`src/rtl/one_counter_fsm.sv`:
```
// Bit-serial population counter. It loads a word, shifts it out LSB first over N cycles
// and accumulates the set bits, then pulses o_done for one cycle with the result.

module mux2 #(
  parameter int W = 1
) (
  input  logic         sel,
  input  logic [W-1:0] a,
  input  logic [W-1:0] b,
  output logic [W-1:0] y
);
  assign y = sel ? b : a;
endmodule

module one_counter_fsm #(
  parameter int N  = 32,
  parameter int CW = 6
) (
  input  logic          i_clk,
  input  logic          i_rst,
  input  logic          i_start,
  input  logic [N-1:0]  i_data,
  output logic          o_busy,
  output logic          o_done,
  output logic [CW-1:0] o_count
);

  typedef enum logic [1:0] {
    IDLE,
    SHIFT,
    DONE
  } state_t;

  state_t        state;
  state_t        state_nxt;
  logic          accept;
  logic          last;
  logic [N-1:0]  sreg;
  logic [N-1:0]  sreg_shr;
  logic [N-1:0]  sreg_nxt;
  logic [CW-1:0] acc;
  logic [CW-1:0] sum;
  logic [CW-1:0] bitcnt;

  // A start request is taken in every state except SHIFT.
  assign accept   = i_start && (state != SHIFT);
  assign last     = (state == SHIFT) && (bitcnt == '0);
  assign sreg_shr = sreg >> 1;
  assign sum      = acc + {{(CW-1){1'b0}}, sreg[0]};

  mux2 #(.W(N)) u_sreg_mux (
    .sel (accept),
    .a   (sreg_shr),
    .b   (i_data),
    .y   (sreg_nxt)
  );

  always_ff @(posedge i_clk or posedge i_rst) begin
    if (i_rst) begin
      state <= IDLE;
    end else begin
      state <= state_nxt;
    end
  end

  always_comb begin
    state_nxt = state;
    o_busy    = 1'b0;
    o_done    = 1'b0;
    case (state)
      IDLE: begin
        if (i_start) state_nxt = SHIFT;
      end
      SHIFT: begin
        o_busy = 1'b1;
        if (bitcnt == '0) state_nxt = DONE;
      end
      DONE: begin
        o_done    = 1'b1;
        state_nxt = i_start ? SHIFT : IDLE;
      end
      default: state_nxt = IDLE;
    endcase
  end

  always_ff @(posedge i_clk or posedge i_rst) begin
    if (i_rst) begin
      sreg    <= '0;
      acc     <= '0;
      bitcnt  <= '0;
      o_count <= '0;
    end else if (accept) begin
      sreg   <= sreg_nxt;
      acc    <= '0;
      bitcnt <= CW'(N - 1);
    end else if (state == SHIFT) begin
      sreg <= sreg_nxt;
      acc  <= sum;
      if (last) begin
        o_count <= sum;
      end else begin
        bitcnt <= bitcnt - CW'(1);
      end
    end
  end

endmodule
```
`config.mk`:
```
export PLATFORM = ihp-sg13g2
export DESIGN_NAME = one_counter_fsm
export DESIGN_NICKNAME = d
export VERILOG_FILES = /design/src/rtl/one_counter_fsm.sv
export SDC_FILE = /design/constraint.sdc
export NUM_CORES = 1
export LEC_CHECK = 0
export BUFFER_PORTS_ARGS = -buffer_cell sg13g2_buf_2
export CORE_MARGIN = 24
export CORE_UTILIZATION = 56
export DETAILED_ROUTE_END_ITERATION = 8
export PLACE_DENSITY = 0.81
export SYNTH_ARGS = -nofsm -noshare
export SYNTH_HDL_FRONTEND = slang
export SYNTH_SLANG_ARGS = --single-unit
```
`constraint.sdc`:
```
create_clock -name i_clk -period 1.6 [get_ports i_clk]
set_clock_uncertainty 0.2 [all_clocks]
set_input_delay 0.08 -clock i_clk [delete_from_list [all_inputs] [get_ports i_clk]]
set_output_delay 0.08 -clock i_clk [all_outputs]
set_load 0.02 [all_outputs]
```
==> results.cfg, run 1 <==
[critical_path]
startpoint_type = register
r2r_slack_ns = 0.32
rr_endpoint = sreg[15]
crit_type = reg2out
cp.arrival_ns = 1.14
worst-endpoint-required_ns = 1.32
cp_common_cell = buf_2
endpoint_kind = output pin
critical-path-max-stage-delay_ns = 0.20
cp_max_fo = 8
r2r_cells = 7
timing.rr.start = state[0]
slowest_stage = dfrbpq_1
crit_chain = nand2b_1, inv_1, buf_2, buf_1, buf_2

[drt]
vias = 2196
first_pass_iters = 4
drtIter0Drc = 135
detail-route-antenna-nets = 0
routed_wire_length_per_instance_um = 22.59
drc = 0
drt-total-wl_um = 8492
viasPerCell = 5.840

[global_route]
antenna_found_initial = 0
track_usage = 0.06310
grt_pass1_wl_um = 13900
grt-ovfl-total = 0
grt_max_degree = 9
grt_pass1_vias = 2214

[synthesis]
synthesis.area_um2 = 4589
synth_top_cell_by_area = dfrbpq_1
yosysMostFrequentCell = dfrbpq_1
syn_nets = 307
synth_comb_area_leader = simple AND/OR/NAND/NOR gates
synth_mux_area_frac = 0.02768
synth_area_leaders = dfrbpq_1 56%, o21ai_1 8.9%, a21oi_1 6.7%
seq_area_frac_synth = 0.5552
ys_ff_latch = 52
synth_compound_area_frac = 0.1673
yosys_warnings = 1
synth_ff_type = dfrbpq_1
synth_top_area_share = 0.5552
synth-simple-area-share = 0.1914
ys_top_cells_by_count = 52 x dfrbpq_1, 45 x o21ai_1, 39 x nand2_1
synthXorXnorAreaFrac = 0.01898
ys_types = 29
avgSynthCellArea_um2 = 16.87
synthCells = 272

[run]
drv_cap = 0

[power]
p_leak_nw = 174.4
powerDensity_nw_per_um2 = 713.5
peakVddDrop_uv = 5263

[timing]
worst_pin_slew_ns = 0.2872
worst_slew_margin_rel = 0.8854
tns_ns = 0
drv_fanout = 0
max_freq_mhz = 706.7
layout_min_cycle_time_ns = 1.415
period_share = 0.8844
hold_viol = 0
maxSlewViolCount = 0
rsz0062_at_grt = false
finalSetupViolations = 0

[finish]
diodes = 0
final_nets = 409
drive_gt1_frac = 0.1622
syn_to_final_growth_pct = 26.45
finalCoreUtilization = 0.7396
layoutNonFillerInstCount = 376
n_fill_cell = 326

[place]
portBuffers = 42
dp.cells = 327
hpwl_um = 5888
gp_congestion = 0.4829

[clocking]
clk_pin_slew_ns = 0.05
cts.sinks = 52
cts_root_buf = buf_4
htreeDepth = 3
cts_tree = done
postCtsSetupBuffers = 0
numCtsBuffers = 9
insertion_delay_ns = 0.23
clk_path_buf_depth = 2

[floorplanning]
die_w_um = 138.5
die_area_um2 = 19190
io_pins = 43
fp.dieH_um = 138.5
placementRows = 23
core_area_um2 = 7845
tapCellCount = 0
start_util = 0.5849

[worst_hold_path]
hold_path_depth = 5
worstHoldStart = i_start
hold_end = sreg[1]
hold_path.class = in2reg

[status]
status = complete, no violations
report_power, final:
group	switching, mW	internal [mW]
sequential	0.225	2.49
combinational	0.505	0.435
clock	0.268	0.215
cell type report:
class	count	area, µm²	share of cell area
sequential	52	2547	0.4390
timing repair buffer	109	1221	0.2104
clock buffer	9	130.6	0.02251
clock inverter	4	21.77	0.003752
multi-input combinational	198	1860	0.3205
inverter	4	21.77	0.003752
how the worst max path moves through the flow:
| stage | start | endpoint | cells after the start |
|---|---|---|---|
| floorplan | i_rst | acc[0] | 1 |
| CTS | state[0] | o_busy | 5 |
| detailed placement | state[0] | sreg[30] | 6 |
| global route | state[0] | o_busy | 5 |
| global placement | state[0] | sreg[27] | 6 |
| finish | state[0] | o_busy | 5 |
kinds of logic (layout without fill, tap and decap cells):
group,count (synthesis),in the layout
buffers and inverters,22,126
flip-flops,52,52
AND/OR/NAND/NOR,102,102
multiplexers,7,7
AO/OA/AOI/OAI,83,83
XOR/XNOR,6,6
metrics by stage:
step / hold slack [ns] / cell area (µm²) / power (mW) / setup slack, ns
6_report: 0.02884 / 5802 / 4.140 / 0.1849
3_3_place_gp: 0.06232 / 5060 / 3.565 / 0.3822
3_5_place_dp: 0.06408 / 5060 / 3.599 / 0.3448
2_1_floorplan: -0.01014 / 4589 / 3.336 / 0.2020
4_1_cts: 0.02947 / 5801 / 4.131 / 0.1220
5_1_grt: 0.05311 / 5802 / 4.351 / 0.04954
critical path: cells and delay by family, from the launching register on:
family	cells	cell delay, ns
buffers and inverters	4	0.57
flip-flops	1	0.20
AND/OR/NAND/NOR	1	0.13
metal layers:
layer	wire (µm)	vias to the layer above	global-route usage
Metal2	4837	986	0.1750
Metal1	-	1171	-
Metal5	0	-	0
Metal4	201	0	0
Metal3	3454	39	0.08781
flip-flops by register name, indices dropped and copies added, names as in the netlist:
register / cells
sreg: 32
bitcnt: 6
acc: 6
state: 2
o_count: 6
placed cells by master (no fill, tap or decap), types with 2 or more instances in the layout:
master	count
dfrbpq_1	52
buf_2	48
o21ai_1	45
nand2_1	39
dlygate4sd3_1	36
and2_1	34
a21oi_1	34
buf_1	24
buf_4	9
inv_1	8
mux2_1	7
nor2_1	5
nor3_1	4
xnor2_1	4
nand2b_1	3
or2_1	3
nand3_1	3
nor2b_1	3
xor2_1	2
a21o_1	2
timing repair:
item,CTS,global route
gates resized for setup,0,1
hold buffers,36,0
setup endpoints to repair,0,1
hold endpoints to repair,35,0
Power figures use the tool's default switching activity.
==> inputs of run 2 (changes only) <==
--- a/config.mk
+++ b/config.mk
@@ -5,8 +5,9 @@
 export SDC_FILE = /design/constraint.sdc
 export NUM_CORES = 1
 export LEC_CHECK = 0
+export ABC_AREA = 1
 export BUFFER_PORTS_ARGS = -buffer_cell sg13g2_buf_2
-export CORE_MARGIN = 24
+export CORE_MARGIN = 20
 export CORE_UTILIZATION = 56
 export DETAILED_ROUTE_END_ITERATION = 8
 export PLACE_DENSITY = 0.81
==> run 2 against run 1 <==
Compared with the run above:
- power rose by 0.54%
- clock power rose by 0.8%
- routed wire length fell by 0.75%
- synthesized area fell by 3.4%
- final cell count rose by 5.9%
- core utilization rose by 3.3 points
- fmax fell by 3.1%
- critical endpoint is now sreg[11]
- largest cell class unchanged
==> results.cfg, run 2 <==
[synthesis]
synth_comb_area_leader = simple AND/OR/NAND/NOR gates
ys_top_cells_by_count = 127 x nand2_1, 52 x dfrbpq_1, 46 x nand3_1
seq_area_frac_synth = 0.5749
syn_nets = 324
synth-simple-area-share = 0.3505
synthCells = 289
avgSynthCellArea_um2 = 15.33
yosys_warnings = 1
ys_ff_latch = 52
synth_compound_area_frac = 0.02662
synthXorXnorAreaFrac = 0.003276
synth_mux_area_frac = 0
yosysMostFrequentCell = nand2_1
synth_top_cell_by_area = dfrbpq_1
synthesis.area_um2 = 4431
synth_area_leaders = dfrbpq_1 57%, nand2_1 21%, nand3_1 9.4%
synth_ff_type = dfrbpq_1
ys_types = 19
synth_top_area_share = 0.5749

[finish]
drive_gt1_frac = 0.1608
layout_common_cells = 127 x nand2_1, 52 x dfrbpq_1, 46 x nand3_1, 45 x buf_2, 36 x dlygate4sd3_1
layout_commonest_cell = nand2_1
final_nets = 431
syn_to_final_growth_pct = 28.01
multi_input_area_um2 = 1686
n_fill_cell = 317
diodes = 0
largest_reg_flops = 32
top_register = sreg
sequential_cell_area_um2 = 2547

[power]
peakVddDrop_uv = 6248
powerDensity_nw_per_um2 = 733.9
p_leak_nw = 145.3

[global_route]
antenna_found_initial = 0
grt_max_degree = 9
grt-ovfl-total = 0
grt_pass1_wl_um = 13450
grt_pass1_vias = 2189
track_usage = 0.07420

[floorplanning]
io_pins = 43
tapCellCount = 0
core_area_um2 = 7345
die_area_um2 = 16630
die_w_um = 129.0
start_util = 0.6033
placementRows = 22
fp.dieH_um = 129.0

[clocking]
htreeDepth = 3
clk_path_buf_depth = 2
clk_pin_slew_ns = 0.05
cts.sinks = 52
insertion_delay_ns = 0.24
numCtsBuffers = 9
cts_root_buf = buf_4
cts_tree = done

[critical_path]
endpoint_kind = register
crit_chain = inv_1, nand2_2, inv_2, nor2_2, buf_1, nand2_1, nand3_1, dlygate4sd3_1
path_delay_family = buffers and inverters
path_buf_inv = 4
startpoint_type = register
slowest_stage = dlygate4sd3_1
worst-endpoint-required_ns = 1.52
cp_max_fo = 7
cp.arrival_ns = 1.39
critical-path-max-stage-delay_ns = 0.38
crit_type = reg2reg

[drt]
drt-total-wl_um = 8428
vias = 2178
drtIter0Drc = 106
detail-route-antenna-nets = 0
drc = 0
routed_wire_length_per_instance_um = 21.18
first_pass_iters = 4
viasPerCell = 5.472

[timing]
maxSlewViolCount = 0
layout_min_cycle_time_ns = 1.461
finalSetupViolations = 0
max_freq_mhz = 684.6
period_share = 0.9129
rsz0062_at_grt = false
holdWs_ns = 0.09546
drv_fanout = 0
worst_pin_slew_ns = 0.3816
worst_slew_margin_rel = 0.8478
tns_ns = 0
layout_setup_ws_ns = 0.1393
hold_viol = 0

[run]
drv_cap = 0

[worst_hold_path]
hold_path.class = reg2reg

[place]
hpwl_um = 6023
portBuffers = 42
gp_congestion = 0.5095
pre_cts_ws_ns = 0.2067

[status]
status = complete, no violations
## run 2: metal layers
layer,vias up,part of all wire,track usage,routed length [µm]
Metal5,-,0,0,0
Metal4,0,0.031,0,265
Metal3,46,0.40,0.1024,3349
Metal2,946,0.57,0.2072,4813
Metal1,1186,-,-,-
## run 2: cells by family (layout without fill, tap and decap cells)
logic type / after synthesis / after routing
flip-flops: 52 / 52
buffers and inverters: 29 / 138
XOR/XNOR: 1 / 1
AND/OR/NAND/NOR: 194 / 194
AO/OA/AOI/OAI: 13 / 13
## run 2: cell type report
type                    instances  share of cell area
flip-flops and latches         52              0.4491
multi-input cells             208              0.2972
clock buffers                   9             0.02303
inverters                      18             0.01791
clock inverters                 4            0.003839
repair buffers                107              0.2089
## run 2: final timing paths
kind	slack, ns	depth (start not counted)	start	end
worst max register to register	0.14	8	state[1]	sreg[11]
worst min-delay path	0.1	2	o_count[5]	o_count[5]
min in group asynchronous	0.34	3	i_rst	sreg[10]
worst min register to register	0.1	2	o_count[5]	o_count[5]
worst max-delay path	0.14	8	state[1]	sreg[11]
max in group asynchronous	0.41	5	i_rst	sreg[30]
## run 2: worst min-delay path, cell delays in order, from the launching register on
cell and delay, ns:
dfrbpq_1 0.18, nand2_1 0.04, nand2_1 0.04
## run 2: where the power goes
group          total, mW  switching, mW  internal, mW
Clock              0.487          0.272         0.215
Sequential          2.67          0.196          2.47
Combinational       1.01          0.567         0.441
## run 2: what timing repair did
action,CTS,global route
hold buffers,36,0
endpoints found under the hold margin,41,0
endpoints found under the setup margin,0,1
setup buffers,0,1
resized for setup,0,1
## run 2: metrics by stage
| stage | area [µm²] | power, mW | utilization | std cells |
|---|---|---|---|---|
| finish | 5672 | 4.163 | 0.7722 | 398 |
| global route | 5672 | 4.376 | 0.7722 | 398 |
| global placement | 4922 | 3.566 | 0.6702 | 348 |
| CTS | 5663 | 4.163 | 0.7710 | 397 |
| floorplan | 4431 | 3.314 | - | 289 |
| detailed placement | 4922 | 3.616 | 0.6702 | 348 |
==> inputs of run 3 (changes only) <==
--- a/config.mk
+++ b/config.mk
@@ -8,9 +8,10 @@
 export ABC_AREA = 1
 export BUFFER_PORTS_ARGS = -buffer_cell sg13g2_buf_2
 export CORE_MARGIN = 20
-export CORE_UTILIZATION = 56
+export CORE_UTILIZATION = 58
 export DETAILED_ROUTE_END_ITERATION = 8
-export PLACE_DENSITY = 0.81
+export PLACE_DENSITY = 0.82
 export SYNTH_ARGS = -nofsm -noshare
 export SYNTH_HDL_FRONTEND = slang
+export SYNTH_HIERARCHICAL = 1
 export SYNTH_SLANG_ARGS = --single-unit
==> run 3 against run 2 <==
Compared with the run above:
- critical path depth is the same
- synthesized cell count grew 0.35%
- routed wire length grew 5.1%
- sequential cell count is the same
==> results.cfg, run 3 <==
[status]
status = complete, no violations

[power]
pwr-share-seq = 0.567
power.share.switching = 0.2726
powerDensity_nw_per_um2 = 809.9
combPwrFrac = 0.333
p_leak_nw = 196.1
total_power_mw = 5.036
p_int_mw = 3.663
p_sw_mw = 1.373
peakVddDrop_uv = 7163
p_clk_frac = 0.100

[synthesis]
syn_nets = 325
yosys_warnings = 4
synth_top_area_share = 0.4861
seq_area_frac_synth = 0.4861
yosysMostFrequentCell = nand2_1
synthCells = 290
ys_top_cells_by_count = 69 x nand2_1, 62 x nand2_2, 52 x dfrbpq_1
ys_types = 22
synth_top_cell_by_area = dfrbpq_1
synthesis.area_um2 = 5240
avgSynthCellArea_um2 = 18.07
synth_area_leaders = dfrbpq_1 49%, nand2_2 13%, mux2_1 11%
ys_ff_latch = 52
synth_ff_type = dfrbpq_1

[drt]
detail-route-antenna-nets = 0
drt-total-wl_um = 8862
drtIter0Drc = 104
routed_wire_length_per_instance_um = 22.38
drc = 0
vias = 2143
first_pass_iters = 4
viasPerCell = 5.412

[finish]
layout_commonest_cell = nand2_1
drive_gt1_frac = 0.3283
final_nets = 429
layout_common_cells = 69 x nand2_1, 62 x nand2_2, 52 x dfrbpq_1, 46 x buf_2, 33 x dlygate4sd3_1
largest_reg_flops = 32
syn_to_final_growth_pct = 18.66
diodes = 0
layoutNonFillerInstCount = 396
top_register = sreg

[floorplanning]
die_w_um = 135.1
placementRows = 24
die_area_um2 = 18240
start_util = 0.6108
tapCellCount = 0
fp.dieH_um = 135.1
core_area_um2 = 8578
io_pins = 43

[global_route]
grt_pass1_wl_um = 14320
grt_pass1_vias = 2258
grt_max_degree = 9
antenna_found_initial = 0
grt-ovfl-total = 0
track_usage = 0.07157

[clocking]
clk_path_buf_depth = 2
cts.sinks = 52
ctsHoldBuffers = 33
clk_pin_slew_ns = 0.05
cts_tree = done
numCtsBuffers = 9
insertion_delay_ns = 0.24
htreeDepth = 3
postCtsSetupBuffers = 0
ctsResizeCount = 0
cts_root_buf = buf_4

[place]
gp_congestion = 0.5067
hpwl_um = 6534
dp.cells = 350
portBuffers = 42

[critical_path]
rr_endpoint = sreg[0]
crit_type = reg2reg
r2r_slack_ns = 0.21
timing.rr.start = state[0]
cp.arrival_ns = 1.31
startpoint_type = register
cp_max_fo = 7
r2r_cells = 8
endpoint_kind = register
worst-endpoint-required_ns = 1.52

[timing]
worst_pin_slew_ns = 0.2932
worst_slew_margin_rel = 0.8830
layout_min_cycle_time_ns = 1.392
period_share = 0.8701
tns_ns = 0
maxSlewViolCount = 0
finalSetupViolations = 0
max_freq_mhz = 718.3
holdWs_ns = 0.01302
drv_fanout = 0
rsz0062_at_grt = false
hold_viol = 0

[worst_hold_path]
hold_path.class = in2async

[run]
drv_cap = 0
run 3: changes by cell type after synthesis, sizes merged, moves of 2 or more:
cell	change
o21ai	+3
nor2	+4
mux2	+32
nand3	-36
inv	-2
run 3: metrics by stage:
stage / area, µm² / setup WS [ns] / util
2_1_floorplan: 5240 / 0.2020 / -
3_3_place_gp: 5527 / 0.2851 / 0.6442
3_5_place_dp: 5527 / 0.2425 / 0.6442
4_1_cts: 6218 / 0.2153 / 0.7248
5_1_grt: 6218 / 0.1172 / 0.7248
6_report: 6218 / 0.2078 / 0.7248
run 3: power by group through the flow:
stage	combinational, mW	sequential (mW)	clock [mW]
final	1.68	2.86	0.502
after global routing	1.85	2.91	0.558
after CTS	1.68	2.86	0.507
after detailed placement	1.63	2.88	0
after global placement	1.56	2.86	0
after floorplan	1.41	2.85	0
run 3: final cells by class:
type	instances	area, µm²
clock inverters	4	21.77
tie cells	1	7.258
flip-flops and latches	52	2547
repair buffers	105	1178
inverters	16	132.5
fillers	396	2361
clock buffers	9	130.6
multi-input cells	209	2201
run 3: how the worst max path moves through the flow:
stage / startpoint / endpoint / cells past startpoint
after floorplan: i_rst / acc[0] / 1
after global placement: state[1] / sreg[19] / 8
after detailed placement: state[0] / sreg[0] / 8
after CTS: state[0] / sreg[0] / 8
after global routing: state[0] / sreg[18] / 7
final: state[0] / sreg[0] / 8
run 3: worst max-delay path, cell delays in order (launching register included):
cell,delay [ns]
dfrbpq_1,0.21
nand2_2,0.07
nand2_1,0.07
inv_1,0.24
buf_8,0.16
buf_1,0.11
nand2_1,0.09
nand2_2,0.05
mux2_1,0.09
run 3: routing by layer:
metal   vias up  wire length [µm]  track usage  share of wire
Metal3       29              3443      0.09668           0.39
Metal2      937              5259       0.2033           0.59
Metal4        0               159            0          0.018
Metal1     1177                 -            -              -
Metal5        -                 0            0              0
run 3: cell families (layout without fill, tap and decap cells):
kind of cell	after synthesis	in the layout	synth area share
XOR/XNOR	2	2	0.005540
multiplexers	32	32	0.1108
AND/OR/NAND/NOR	160	160	0.2777
other	1	1	0.001385
flip-flops	52	52	0.4861
AO/OA/AOI/OAI	15	15	0.02597
buffers and inverters	28	134	0.09245
